[src/rtl/tone_generator.sv]
// tone_generator: preset-driven square-wave speaker drive with rest and glitch-free preset updates
module tone_generator #(
  parameter int CNT_W = 8,
  parameter int PRE_W = 4
) (
  input  logic             clk,
  input  logic             rst_n,
  input  logic             en,
  input  logic [CNT_W-1:0] max_preset_in,
  input  logic [PRE_W-1:0] preset_8_in,
  output logic             spk_out,
  output logic             hp_done,
  output logic             resting
);
  typedef enum logic [1:0] {IDLE, RUN, REST} state_e;
  state_e           state_q, state_d;
  logic             spk_q, spk_d, hp_q, hp_d, rest_q, rest_d;
  logic [CNT_W-1:0] tone_q, tone_d, max_sh_q, max_sh_d;
  logic [PRE_W-1:0] pre_q, pre_d, pre_sh_q, pre_sh_d;
  logic             max_rest, tick, wrap, in_run, load;
  assign max_rest = &max_preset_in;
  assign tick     = pre_q == '0;
  assign wrap     = &tone_q;
  assign in_run   = state_q == RUN;
  assign load     = en && (!in_run || (tick && wrap));
  assign spk_out  = spk_q;
  assign hp_done  = hp_q;
  assign resting  = rest_q;
  // Next state: en=0 forces idle; entry, rest re-sampling and half-period boundaries all reload from the inputs
  always_comb begin
    state_d  = state_q;
    spk_d    = spk_q;
    hp_d     = 1'b0;
    rest_d   = rest_q;
    tone_d   = tone_q;
    pre_d    = pre_q;
    max_sh_d = max_sh_q;
    pre_sh_d = pre_sh_q;
    if (!en) begin
      state_d = IDLE;
      spk_d   = 1'b0;
      rest_d  = 1'b0;
    end else if (load) begin
      max_sh_d = max_preset_in;
      pre_sh_d = preset_8_in;
      tone_d   = max_preset_in;
      pre_d    = preset_8_in;
      state_d  = max_rest ? REST : RUN;
      rest_d   = max_rest;
      spk_d    = (in_run && !max_rest) ? ~spk_q : 1'b0;
      hp_d     = in_run && !max_rest;
    end else if (tick) begin
      tone_d = tone_q + 1'b1;
      pre_d  = pre_sh_q;
    end else begin
      pre_d = pre_q - 1'b1;
    end
  end
  // State register with synchronous active-low reset
  always_ff @(posedge clk) begin
    if (!rst_n) begin
      state_q  <= IDLE;
      spk_q    <= 1'b0;
      hp_q     <= 1'b0;
      rest_q   <= 1'b0;
      tone_q   <= '1;
      pre_q    <= '0;
      max_sh_q <= '1;
      pre_sh_q <= '0;
    end else begin
      state_q  <= state_d;
      spk_q    <= spk_d;
      hp_q     <= hp_d;
      rest_q   <= rest_d;
      tone_q   <= tone_d;
      pre_q    <= pre_d;
      max_sh_q <= max_sh_d;
      pre_sh_q <= pre_sh_d;
    end
  end
endmodule

[config.mk]
export PLATFORM = ihp-sg13g2
export DESIGN_NAME = tone_generator
export DESIGN_NICKNAME = d
export VERILOG_FILES = /design/src/rtl/tone_generator.sv
export SDC_FILE = /design/constraint.sdc
export NUM_CORES = 1
export LEC_CHECK = 0
export CORE_AREA = 24 24 87 90
export CTS_BUF_LIST = sg13g2_buf_4 sg13g2_buf_8
export CTS_CLUSTER_DIAMETER = 100
export DETAILED_ROUTE_END_ITERATION = 16
export DIE_AREA = 0 0 111 114
export DONT_BUFFER_PORTS = 1
export GPL_ROUTABILITY_DRIVEN = 0
export GPL_TIMING_DRIVEN = 0
export HOLD_SLACK_MARGIN = 0.06
export PLACE_DENSITY_LB_ADDON = 0.12
export SYNTH_ARGS = -nofsm -noshare
export SYNTH_HDL_FRONTEND = slang
export SYNTH_SLANG_ARGS = --single-unit
[constraint.sdc]
create_clock -name clk -period 1.2 [get_ports clk]
set_input_delay 0.06 -clock clk [delete_from_list [all_inputs] [get_ports clk]]
set_output_delay 0.06 -clock clk [all_outputs]
set_load 0.1 [all_outputs]
==> impl_metrics.tcl, run 1 <==
set metrics [dict create \
    status "finished, final reports clean" \
    tns_ns 0 \
    power_switching_uw 340 \
    design_area_um2 2860 \
    wl_metal2_um 2490 \
    tapCellCount 0 \
    rsz0062_at_grt "true" \
    p_sw_frac 0.215 \
    timing.slew.headroom 0.819 \
    dr_total_vias 1282 \
    numClockSinks 20 \
    crit_arrival_ns 1.25 \
    ios 18 \
    clk_pin_slew_ns 0.05 \
    drcViolationCount 0 \
    wl_metal4_um 275 \
    antenna_cells 0 \
    maxCapViolations 0 \
    wl_per_cell_um 23.6 \
    syn_to_final_growth_pct 32.5 \
    timing.fmax_ghz 0.838 \
    drt.antenna.violating_nets 0 \
    p_leak_uw 0.0796 \
    synthMuxAreaShare 0.0252 \
    setup_viol 0 \
    wl_um 4910 \
    htree_num_levels 2 \
    track_usage 0.0561 \
    fin_crit_sh 0.995 \
    grt_first_pass_wirelength_um 7820 \
    final.setup_skew_ns 0.00935 \
    io_buffers 0 \
    rows 16 \
    cp-end-kind "flop" \
    drtPass1Iterations 4 \
    synth_cells 142 \
    syn_avg_cell_area_um2 15.2 \
    layout.nets 223 \
    post-route-min-period_ns 1.19 \
    grt_max_degree 9 \
    ir_drop_mv 6.37 \
    die_w_um 111 \
    drive_gt1_frac 0.144 \
    critPathLaunchType "flop" \
    synthSimpleGateAreaFrac 0.288 \
    metal3WireLength_um 2140 \
    synthDistinctLibCells 26 \
    place_area_um2 2360 \
    slew_violations 0 \
    synth_xor_area_frac 0 \
    synth_comb_area_leader "simple AND/OR/NAND/NOR gates" \
    syn-cell-area_um2 2160 \
    cts_tree "done" \
    design.core.area_um2 3800 \
    p_per_area_nw_per_um2 553 \
    die_area_um2 12700 \
    grt_pass1_vias 1256 \
    overflow 0 \
    drv_fanout 0 \
    antenna_found_initial 0 \
    clockPowerShare 0.201 \
    die_y_um 114 \
    path_max_fanout 4 \
    required_ns 1.26 \
    cts_buffer_depth 2 \
    clk_latency_ns 0.19 \
    dp_hpwl_um 3320 \
    start_util 0.569 \
    hold_viol 0 \
    vias_per_cell 6.16 \
    yosysSeqAreaShare 0.453 \
    root_buffer "buf_4" \
    tightest_slew_ns 0.454 \
    setup.worst_path.class "flop to flop" \
    nFillCells 167 \
    sequentialPowerShare 0.608 \
    yosysWarnings 1 \
    pwr-share-comb 0.191 \
    drt_iter0_drc 149 \
    p_int_uw 1240 \
    hold_class "primary input to flop" \
    cts_buffers 5 \
    synth_compound_area_frac 0.177 \
    synth_seq_cells 20 \
]
-- what timing repair did --
item | CTS | global route
setup buffers | 20 | 11
hold buffers | 11 | 0
gates resized for setup | 10 | 10
hold endpoints to repair | 13 | 0
pin swaps | 7 | 8
endpoints found under the setup margin | 19 | 20
-- critical path, cell delays in order, from the launching register on --
cell,delay (ns)
dfrbpq_2,0.19
and3_1,0.16
buf_8,0.09
nand4_1,0.10
buf_2,0.11
a21oi_2,0.12
buf_1,0.11
nand3_1,0.11
o21ai_1,0.07
-- state kept, by name, summed over array words and instances, names as in the netlist --
name,cells
hp_done,1
spk_out,1
pre_sh_q,4
tone_q,8
pre_q,4
state_q,2
-- power groups by stage --
stage | Sequential, uW | Clock [uW] | Combinational (uW)
after global placement | 970 | 0 | 191
after global routing | 967 | 356 | 332
after detailed placement | 971 | 0 | 205
after floorplan | 963 | 0 | 164
final | 963 | 318 | 303
after CTS | 962 | 318 | 270
-- path summary, 6_finish.rpt --
| path | startpoint | endpoint | slack (ns) | depth (start not counted) |
|---|---|---|---|---|
| setup / recovery | tone_q[1]$_SDFFE_PN1P_ | pre_sh_q[1]$_SDFFE_PN0P_ | 0.006 | 8 |
| hold / removal | max_preset_in[2] | tone_q[2]$_SDFFE_PN1P_ | 0.06 | 2 |
| setup reg to reg | tone_q[1]$_SDFFE_PN1P_ | pre_sh_q[1]$_SDFFE_PN0P_ | 0.006 | 8 |
| hold reg to reg | pre_sh_q[3]$_SDFFE_PN0P_ | pre_sh_q[3]$_SDFFE_PN0P_ | 0.30 | 2 |
-- area by class of cell --
type	instances	area [um^2]	share of cell area
plain buffers	4	45.4	0.0158
inverters	6	32.7	0.0114
clock buffers	5	72.6	0.0253
repair buffers	43	494	0.172
multi-input cells	108	1070	0.373
clock inverters	2	10.9	0.00380
tie cells	20	145	0.0507
flip-flops and latches	20	996	0.348
-- metrics by stage --
step | util | worst slack, ns | std cells | total power (uW) | hold slack, ns
6_report | 0.753 | 0.00601 | 208 | 1580 | 0.0610
3_3_place_gp | 0.607 | -0.266 | 161 | 1160 | 0.176
3_5_place_dp | 0.620 | -0.490 | 168 | 1180 | 0.180
4_1_cts | 0.726 | 0.00990 | 200 | 1550 | 0.0622
2_1_floorplan | - | -0.0158 | 161 | 1130 | 0.163
5_1_grt | 0.753 | -0.0347 | 208 | 1650 | 0.0626
-- synth_stat cells --
cell type	count	area, um^2
o21ai_1	17	154
nor4_1	3	32.7
nor2_1	6	43.5
a22oi_1	1	10.8
buf_1	5	36.3
inv_1	6	32.7
buf_8	2	47.2
and4_1	3	43.5
a21o_1	3	38.1
and3_1	2	25.4
a21oi_1	15	136
nor4_2	1	21.8
nand4_1	5	54.4
nand2_1	14	102
mux2_1	3	54.4
or4_1	1	14.5
a21oi_2	1	14.5
nand3_1	13	118
nor2b_1	3	27.2
nand2b_1	6	54.4
dfrbpq_1	20	980
tiehi	1	7.26
a221oi_1	2	29.0
nor3_1	5	45.4
and2_1	3	27.2
or3_1	1	12.7
-- metal layers --
layer,GRT usage,share of wire,vias up
Metal5,0,0,-
Metal4,0.00270,0.056,0
Metal3,0.0878,0.44,61
Metal2,0.142,0.51,576
Metal1,-,-,645
-- cell usage in the layout, fill, tap and decap left out, types with 8 or more instances in the layout --
cell type and instances:
buf_1 25, o21ai_1 17, tiehi 20, a21oi_1 15, nand2_1 13, nand3_1 13
inv_1 8, dlygate4sd3_1 11, dfrbpq_1 11, dfrbpq_2 9
-- logic make-up (layout without fill, tap and decap cells) --
group | Yosys count | count (layout)
muxes | 3 | 3
buffers and inverters | 13 | 60
other | 1 | 20
DFF | 20 | 20
and+or+nand+nor | 66 | 66
AOI/OAI and AO/OA | 39 | 39
Note: power is estimated with default switching activity, not from simulation.
==> run 2: changes to the inputs <==
- CTS_BUF_LIST: sg13g2_buf_4 sg13g2_buf_8 -> sg13g2_buf_2
==> run 2 against run 1 <==
Register-to-register slack hardly changed. Clock power shrank 14%. Cell count is 2.4% higher. Sequential cell count is the same. Hold slack improved by 0.039 ns. Maximum frequency fell by 0.22%. Die area unchanged. Routed wire length increased by 1.3%. Critical path type unchanged. Largest power group unchanged. Highest routed layer unchanged.
==> impl_metrics.tcl, run 2 (synthesis results as in run 1) <==
set metrics [dict create \
    start_util 0.569 \
    crit_arrival_ns 1.27 \
    timing.fmax_ghz 0.836 \
    drt_iter0_drc 147 \
    status "finished, final reports clean" \
    r2r_start "tone_q[1]$_SDFFE_PN1P_" \
    tapCellCount 0 \
    post-route-min-period_ns 1.20 \
    die_w_um 111 \
    die_y_um 114 \
    wl_per_cell_um 23.3 \
    layout.nets 228 \
    reg_top3 "tone_q: 8 flops, pre_q: 4 flops, pre_sh_q: 4 flops" \
    r2r-end "tone_q[4]$_SDFFE_PN1P_" \
    drt.antenna.violating_nets 0 \
    timing.slew.headroom 0.818 \
    tightest_slew_ns 0.456 \
    rsz0062_at_grt "true" \
    fin_crit_sh 0.997 \
    wl_metal2_um 2510 \
    grt_max_degree 9 \
    drtPass1Iterations 4 \
    cts_buffer_depth 2 \
    critPathCapture "tone_q[4]$_SDFFE_PN1P_" \
    die_area_um2 12700 \
    critical_path.startpoint "tone_q[1]$_SDFFE_PN1P_" \
    dr_total_vias 1285 \
    final.setup_skew_ns 0.0185 \
    total_power_uw 1540 \
    final_common_cell "buf_1" \
    highest-signal-layer "Metal4" \
    cts_tree "done" \
    wl_metal4_um 292 \
    r2r_setup_slack_ns 0.003 \
    syn_to_final_growth_pct 33.6 \
    setup_viol 0 \
    path_max_fanout 2 \
    design.core.area_um2 3800 \
    clk_pin_slew_ns 0.08 \
    required_ns 1.27 \
    fin_util 0.760 \
    setup.worst_path.class "flop to flop" \
    final_cell_mix "29 x buf_1, 20 x tiehi, 17 x o21ai_1" \
    cp-end-kind "flop" \
    drcViolationCount 0 \
    largest_register "tone_q" \
    track_usage 0.0554 \
    antenna_found_initial 0 \
    dp_hpwl_um 3320 \
    drive_gt1_frac 0.174 \
    p_leak_uw 0.0770 \
    htree_num_levels 2 \
    antenna_cells 0 \
    clk_latency_ns 0.21 \
    ir_drop_mv 3.63 \
    io_buffers 0 \
    ios 18 \
    critPathLaunchType "flop" \
    drv_fanout 0 \
    r2r_cells 10 \
    cts_buffers 5 \
    hold_class "primary input to flop" \
    wl_um 4970 \
    grt_pass1_vias 1251 \
    root_buffer "buf_2" \
    numClockSinks 20 \
    largest_register_ff_count 8 \
    p_per_area_nw_per_um2 533 \
    slew_violations 0 \
    grt_first_pass_wirelength_um 7810 \
    rows 16 \
    maxCapViolations 0 \
    vias_per_cell 6.03 \
    metal3WireLength_um 2170 \
    hold_viol 0 \
    overflow 0 \
]
## run 2: changes by cell type in the layout (fill, tap and decap cells not counted)
cell           change
buf_4              -5
buf_2              +8
dlygate4sd3_1      +1
a21oi_2            +1
nand2_1            -1
buf_1              +4
dfrbpq_2           +2
inv_1              -2
nand2_2            +1
a21oi_1            -1
and4_1             -1
and4_2             +1
dfrbpq_1           -2
buf_8              -1
## run 2: repair_timing
item | 4_1_cts | 5_1_grt
endpoints found under the hold margin | 15 | 0
setup endpoints to repair | 19 | 20
setup buffers | 20 | 15
pin swaps | 8 | 10
resized for setup | 11 | 16
hold buffers | 12 | 0
## run 2: worst min path at each step
| stage | start | cells after the start | to |
|---|---|---|---|
| after floorplan | preset_8_in[0] | 2 | pre_sh_q[0]$_SDFFE_PN0P_ |
| after global placement | preset_8_in[0] | 2 | pre_sh_q[0]$_SDFFE_PN0P_ |
| after detailed placement | preset_8_in[0] | 2 | pre_sh_q[0]$_SDFFE_PN0P_ |
| after CTS | max_preset_in[3] | 3 | tone_q[3]$_SDFFE_PN1P_ |
| after global routing | max_preset_in[6] | 3 | state_q[1]$_SDFFE_PN0P_ |
| final | max_preset_in[6] | 3 | state_q[1]$_SDFFE_PN0P_ |
## run 2: final cells by class
cell class / instances / area, um^2
timing repair buffer: 48 / 524
clock buffer: 7 / 63.5
tie: 20 / 145
inverter: 6 / 32.7
multi-input combinational: 108 / 1080
buffer: 4 / 45.4
sequential: 20 / 1000
fill: 171 / 913
## run 2: stage by stage
stage | instances | area (um^2) | TNS, ns | worst slack (ns) | hold slack [ns]
floorplan | 161 | 2310 | -0.0747 | -0.0158 | 0.163
global placement | 161 | 2310 | -3.04 | -0.266 | 0.176
detailed placement | 168 | 2360 | -4.64 | -0.490 | 0.180
CTS | 201 | 2740 | -0.0317 | -0.0317 | 0.0914
global route | 213 | 2890 | -0.431 | -0.0583 | 0.0909
finish | 213 | 2890 | 0 | 0.00336 | 0.0997
## run 2: power by group
part           internal [uW]  switching [uW]
clock                    115             157
combinational            155             156
sequential               930            28.2
total                   1200             341
## run 2: routing by layer
layer | track usage | vias up
Metal5 | 0 | -
Metal4 | 0 | 0
Metal3 | 0.0887 | 64
Metal2 | 0.140 | 572
Metal1 | - | 649
## run 2: critical path, cell delays in order, from the launching register on
cell and delay, ns:
dfrbpq_2 0.21, and3_1 0.15, buf_1 0.08, buf_1 0.06, buf_1 0.06, buf_1 0.06, buf_1 0.06, nand3_1 0.11
mux2_1 0.16, nand2_2 0.04, nand3_1 0.06
==> run 3: changes to the inputs <==
- ABC_AREA: unset -> 1
==> run 3 against run 2 <==
The run now ends with negative setup slack unresolved. Cell count up 6.6%. Core utilization grew 2.3 points. Total power is 2.4% higher. Maximum frequency is 6.5% lower. Clock skew decreased by 0.0028 ns. Non-clock buffer count decreased by 4. Sequential cell count unchanged. Critical path type unchanged. Critical endpoint is now pre_q[2]$_SDFFE_PN0P_.
==> impl_metrics.tcl, run 3 <==
set metrics [dict create \
    grt_max_degree 9 \
    dp_hpwl_um 3000 \
    path_max_fanout 8 \
    hold_depth 4 \
    crit_top_cell "nand2_2" \
    synth_common_cells "28 x nand2_1, 26 x a21oi_1, 20 x dfrbpq_1, 20 x inv_1, 12 x o21ai_1" \
    ios 18 \
    cp_slowest_cell "dfrbpq_2" \
    clk_latency_ns 0.20 \
    post-route-min-period_ns 1.28 \
    cts_buffer_depth 2 \
    yosysSeqAreaShare 0.453 \
    die_w_um 111 \
    path_cells "inv_2 -> nand2_2 -> inv_2 -> a21oi_2 -> buf_2 -> nand2_2 -> buf_8 -> buf_16 -> nand2_2 -> nor2b_2 -> nor2b_2" \
    wl_per_cell_um 21.3 \
    final_cell_mix "25 x a21oi_1, 25 x buf_1, 24 x nand2_1" \
    synth_ff_type "dfrbpq_1" \
    drive_gt1_frac 0.216 \
    overflow 0 \
    required_ns 1.29 \
    yosysWarnings 1 \
    drv_fanout 0 \
    synth_area_leaders "dfrbpq_1 45%, a21oi_1 11%, nand2_1 9.4%" \
    grt_first_pass_wirelength_um 7160 \
    critical_path.startpoint "state_q[1]$_SDFFE_PN0P_" \
    pwr-share-comb 0.210 \
    hold_viol 0 \
    vias_per_cell 5.48 \
    final.setup_skew_ns 0.0157 \
    drcViolationCount 0 \
    root_buffer "buf_2" \
    cts_buffers 5 \
    syn_to_final_growth_pct 37.7 \
    design.core.area_um2 3800 \
    cp-end-kind "flop" \
    critPathLaunchType "flop" \
    numClockSinks 20 \
    yosys.area.top_type "dfrbpq_1" \
    dr_total_vias 1245 \
    setup_viol 20 \
    crit_arrival_ns 1.37 \
    die_area_um2 12700 \
    fin_crit_sh 1.07 \
    p_per_area_nw_per_um2 530 \
    p_leak_uw 0.0798 \
    p_sw_frac 0.219 \
    timing.fmax_ghz 0.782 \
    yosysTopAreaCellShare 0.453 \
    syn_avg_cell_area_um2 13.9 \
    cts_tree "done" \
    die_y_um 114 \
    rows 16 \
    tapCellCount 0 \
    r2r_start "state_q[1]$_SDFFE_PN0P_" \
    r2r-end "pre_q[2]$_SDFFE_PN0P_" \
    p_int_uw 1230 \
    ir_drop_mv 5.66 \
    maxCapViolations 0 \
    status "finished, violations left" \
    largest_register "tone_q" \
    hold-worst-slack_ns 0.0802 \
    timing.slew.headroom 0.813 \
    drtPass1Iterations 4 \
    power_switching_uw 345 \
    r2r_setup_slack_ns -0.08 \
    fin_ws_ns -0.0792 \
    antenna_cells 0 \
    dp.cells 179 \
    antenna_found_initial 0 \
    drt.antenna.violating_nets 0 \
    synth_seq_cells 20 \
    tightest_slew_ns 0.468 \
    io_buffers 0 \
    slew_violations 0 \
    clockPowerShare 0.175 \
    synth_cells 156 \
    r2r_cells 11 \
    violations "negative setup slack" \
    drt_iter0_drc 90 \
    tns_ns -0.770 \
    sequentialPowerShare 0.615 \
    setup.worst_path.class "flop to flop" \
    largest_register_ff_count 8 \
    critPathCapture "pre_q[2]$_SDFFE_PN0P_" \
    design_area_um2 2980 \
    grt_pass1_vias 1168 \
    synthDistinctLibCells 21 \
    wl_um 4830 \
    place_area_um2 2350 \
    layout.nets 241 \
    synth.most_common_cell "nand2_1" \
    slowest_delay_ns 0.34 \
    clk_pin_slew_ns 0.06 \
    instances_no_fill 227 \
    dp_slack_ns -0.471 \
    hold_class "primary input to flop" \
    track_usage 0.0522 \
    reg_top3 "tone_q: 8 flops, pre_q: 4 flops, pre_sh_q: 4 flops" \
    syn-cell-area_um2 2160 \
    start_util 0.569 \
    rsz0062_at_grt "true" \
    htree_num_levels 2 \
]
run 3: metal layers:
| layer | global-route usage | wire length, um | share of wire | vias to the layer above |
|---|---|---|---|---|
| Metal1 | - | - | - | 645 |
| Metal2 | 0.147 | 2760 | 0.57 | 541 |
| Metal3 | 0.0719 | 1780 | 0.37 | 59 |
| Metal4 | 0.000771 | 292 | 0.060 | 0 |
| Metal5 | 0 | 0 | 0 | - |
run 3: repair_timing:
item,4_1_cts,5_1_grt
pin swaps,11,9
endpoints found under the hold margin,17,0
gates resized for setup,22,12
hold buffers,11,0
setup endpoints to repair,20,20
setup buffers,27,8
run 3: logic make-up (layout without fill, tap and decap cells):
group | Yosys count | in the layout | share of synthesized area
AOI/OAI and AO/OA | 40 | 40 | 0.173
xor gates and xnor gates | 5 | 5 | 0.0336
buffers and inverters | 24 | 76 | 0.0747
DFF | 20 | 20 | 0.453
other | 1 | 20 | 0.00336
and+or+nand+nor | 66 | 66 | 0.263
run 3: critical path: cells and delay by family (launching register included):
kind	cells	cell delay (ns)
buffers and inverters	5	0.44
DFF	1	0.34
AOI/OAI and AO/OA	1	0.13
and+or+nand+nor	5	0.28
run 3: final cells by class:
type	count	area, um^2
Inverter	20	118
Clock buffer	8	72.6
Multi-Input combinational cell	111	1060
Fill cell	133	826
Timing Repair Buffer	44	528
Sequential cell	20	991
Tie cell	20	145
Buffer	4	63.5
run 3: worst min path at each step:
stage                           from                endpoint  slack [ns]
finish              max_preset_in[1]  tone_q[1]$_SDFFE_PN1P_        0.08
global route                   rst_n  tone_q[0]$_SDFFE_PN1P_        0.08
CTS                 max_preset_in[1]  tone_q[1]$_SDFFE_PN1P_        0.06
detailed placement             rst_n  tone_q[1]$_SDFFE_PN1P_        0.14
global placement               rst_n  tone_q[1]$_SDFFE_PN1P_        0.14
floorplan                      rst_n  tone_q[1]$_SDFFE_PN1P_        0.13
run 3: metrics by stage:
| step | util | total power [uW] |
|---|---|---|
| 2_1_floorplan | - | 1150 |
| 3_3_place_gp | 0.609 | 1180 |
| 3_5_place_dp | 0.617 | 1190 |
| 4_1_cts | 0.750 | 1540 |
| 5_1_grt | 0.783 | 1640 |
| 6_report | 0.783 | 1580 |
run 3: power groups by stage:
stage / registers (uW) / logic, uW / clock network, uW
global placement: 982 / 197 / 0
CTS: 968 / 289 / 283
finish: 970 / 331 / 275
floorplan: 978 / 172 / 0
global route: 971 / 361 / 313
detailed placement: 984 / 208 / 0
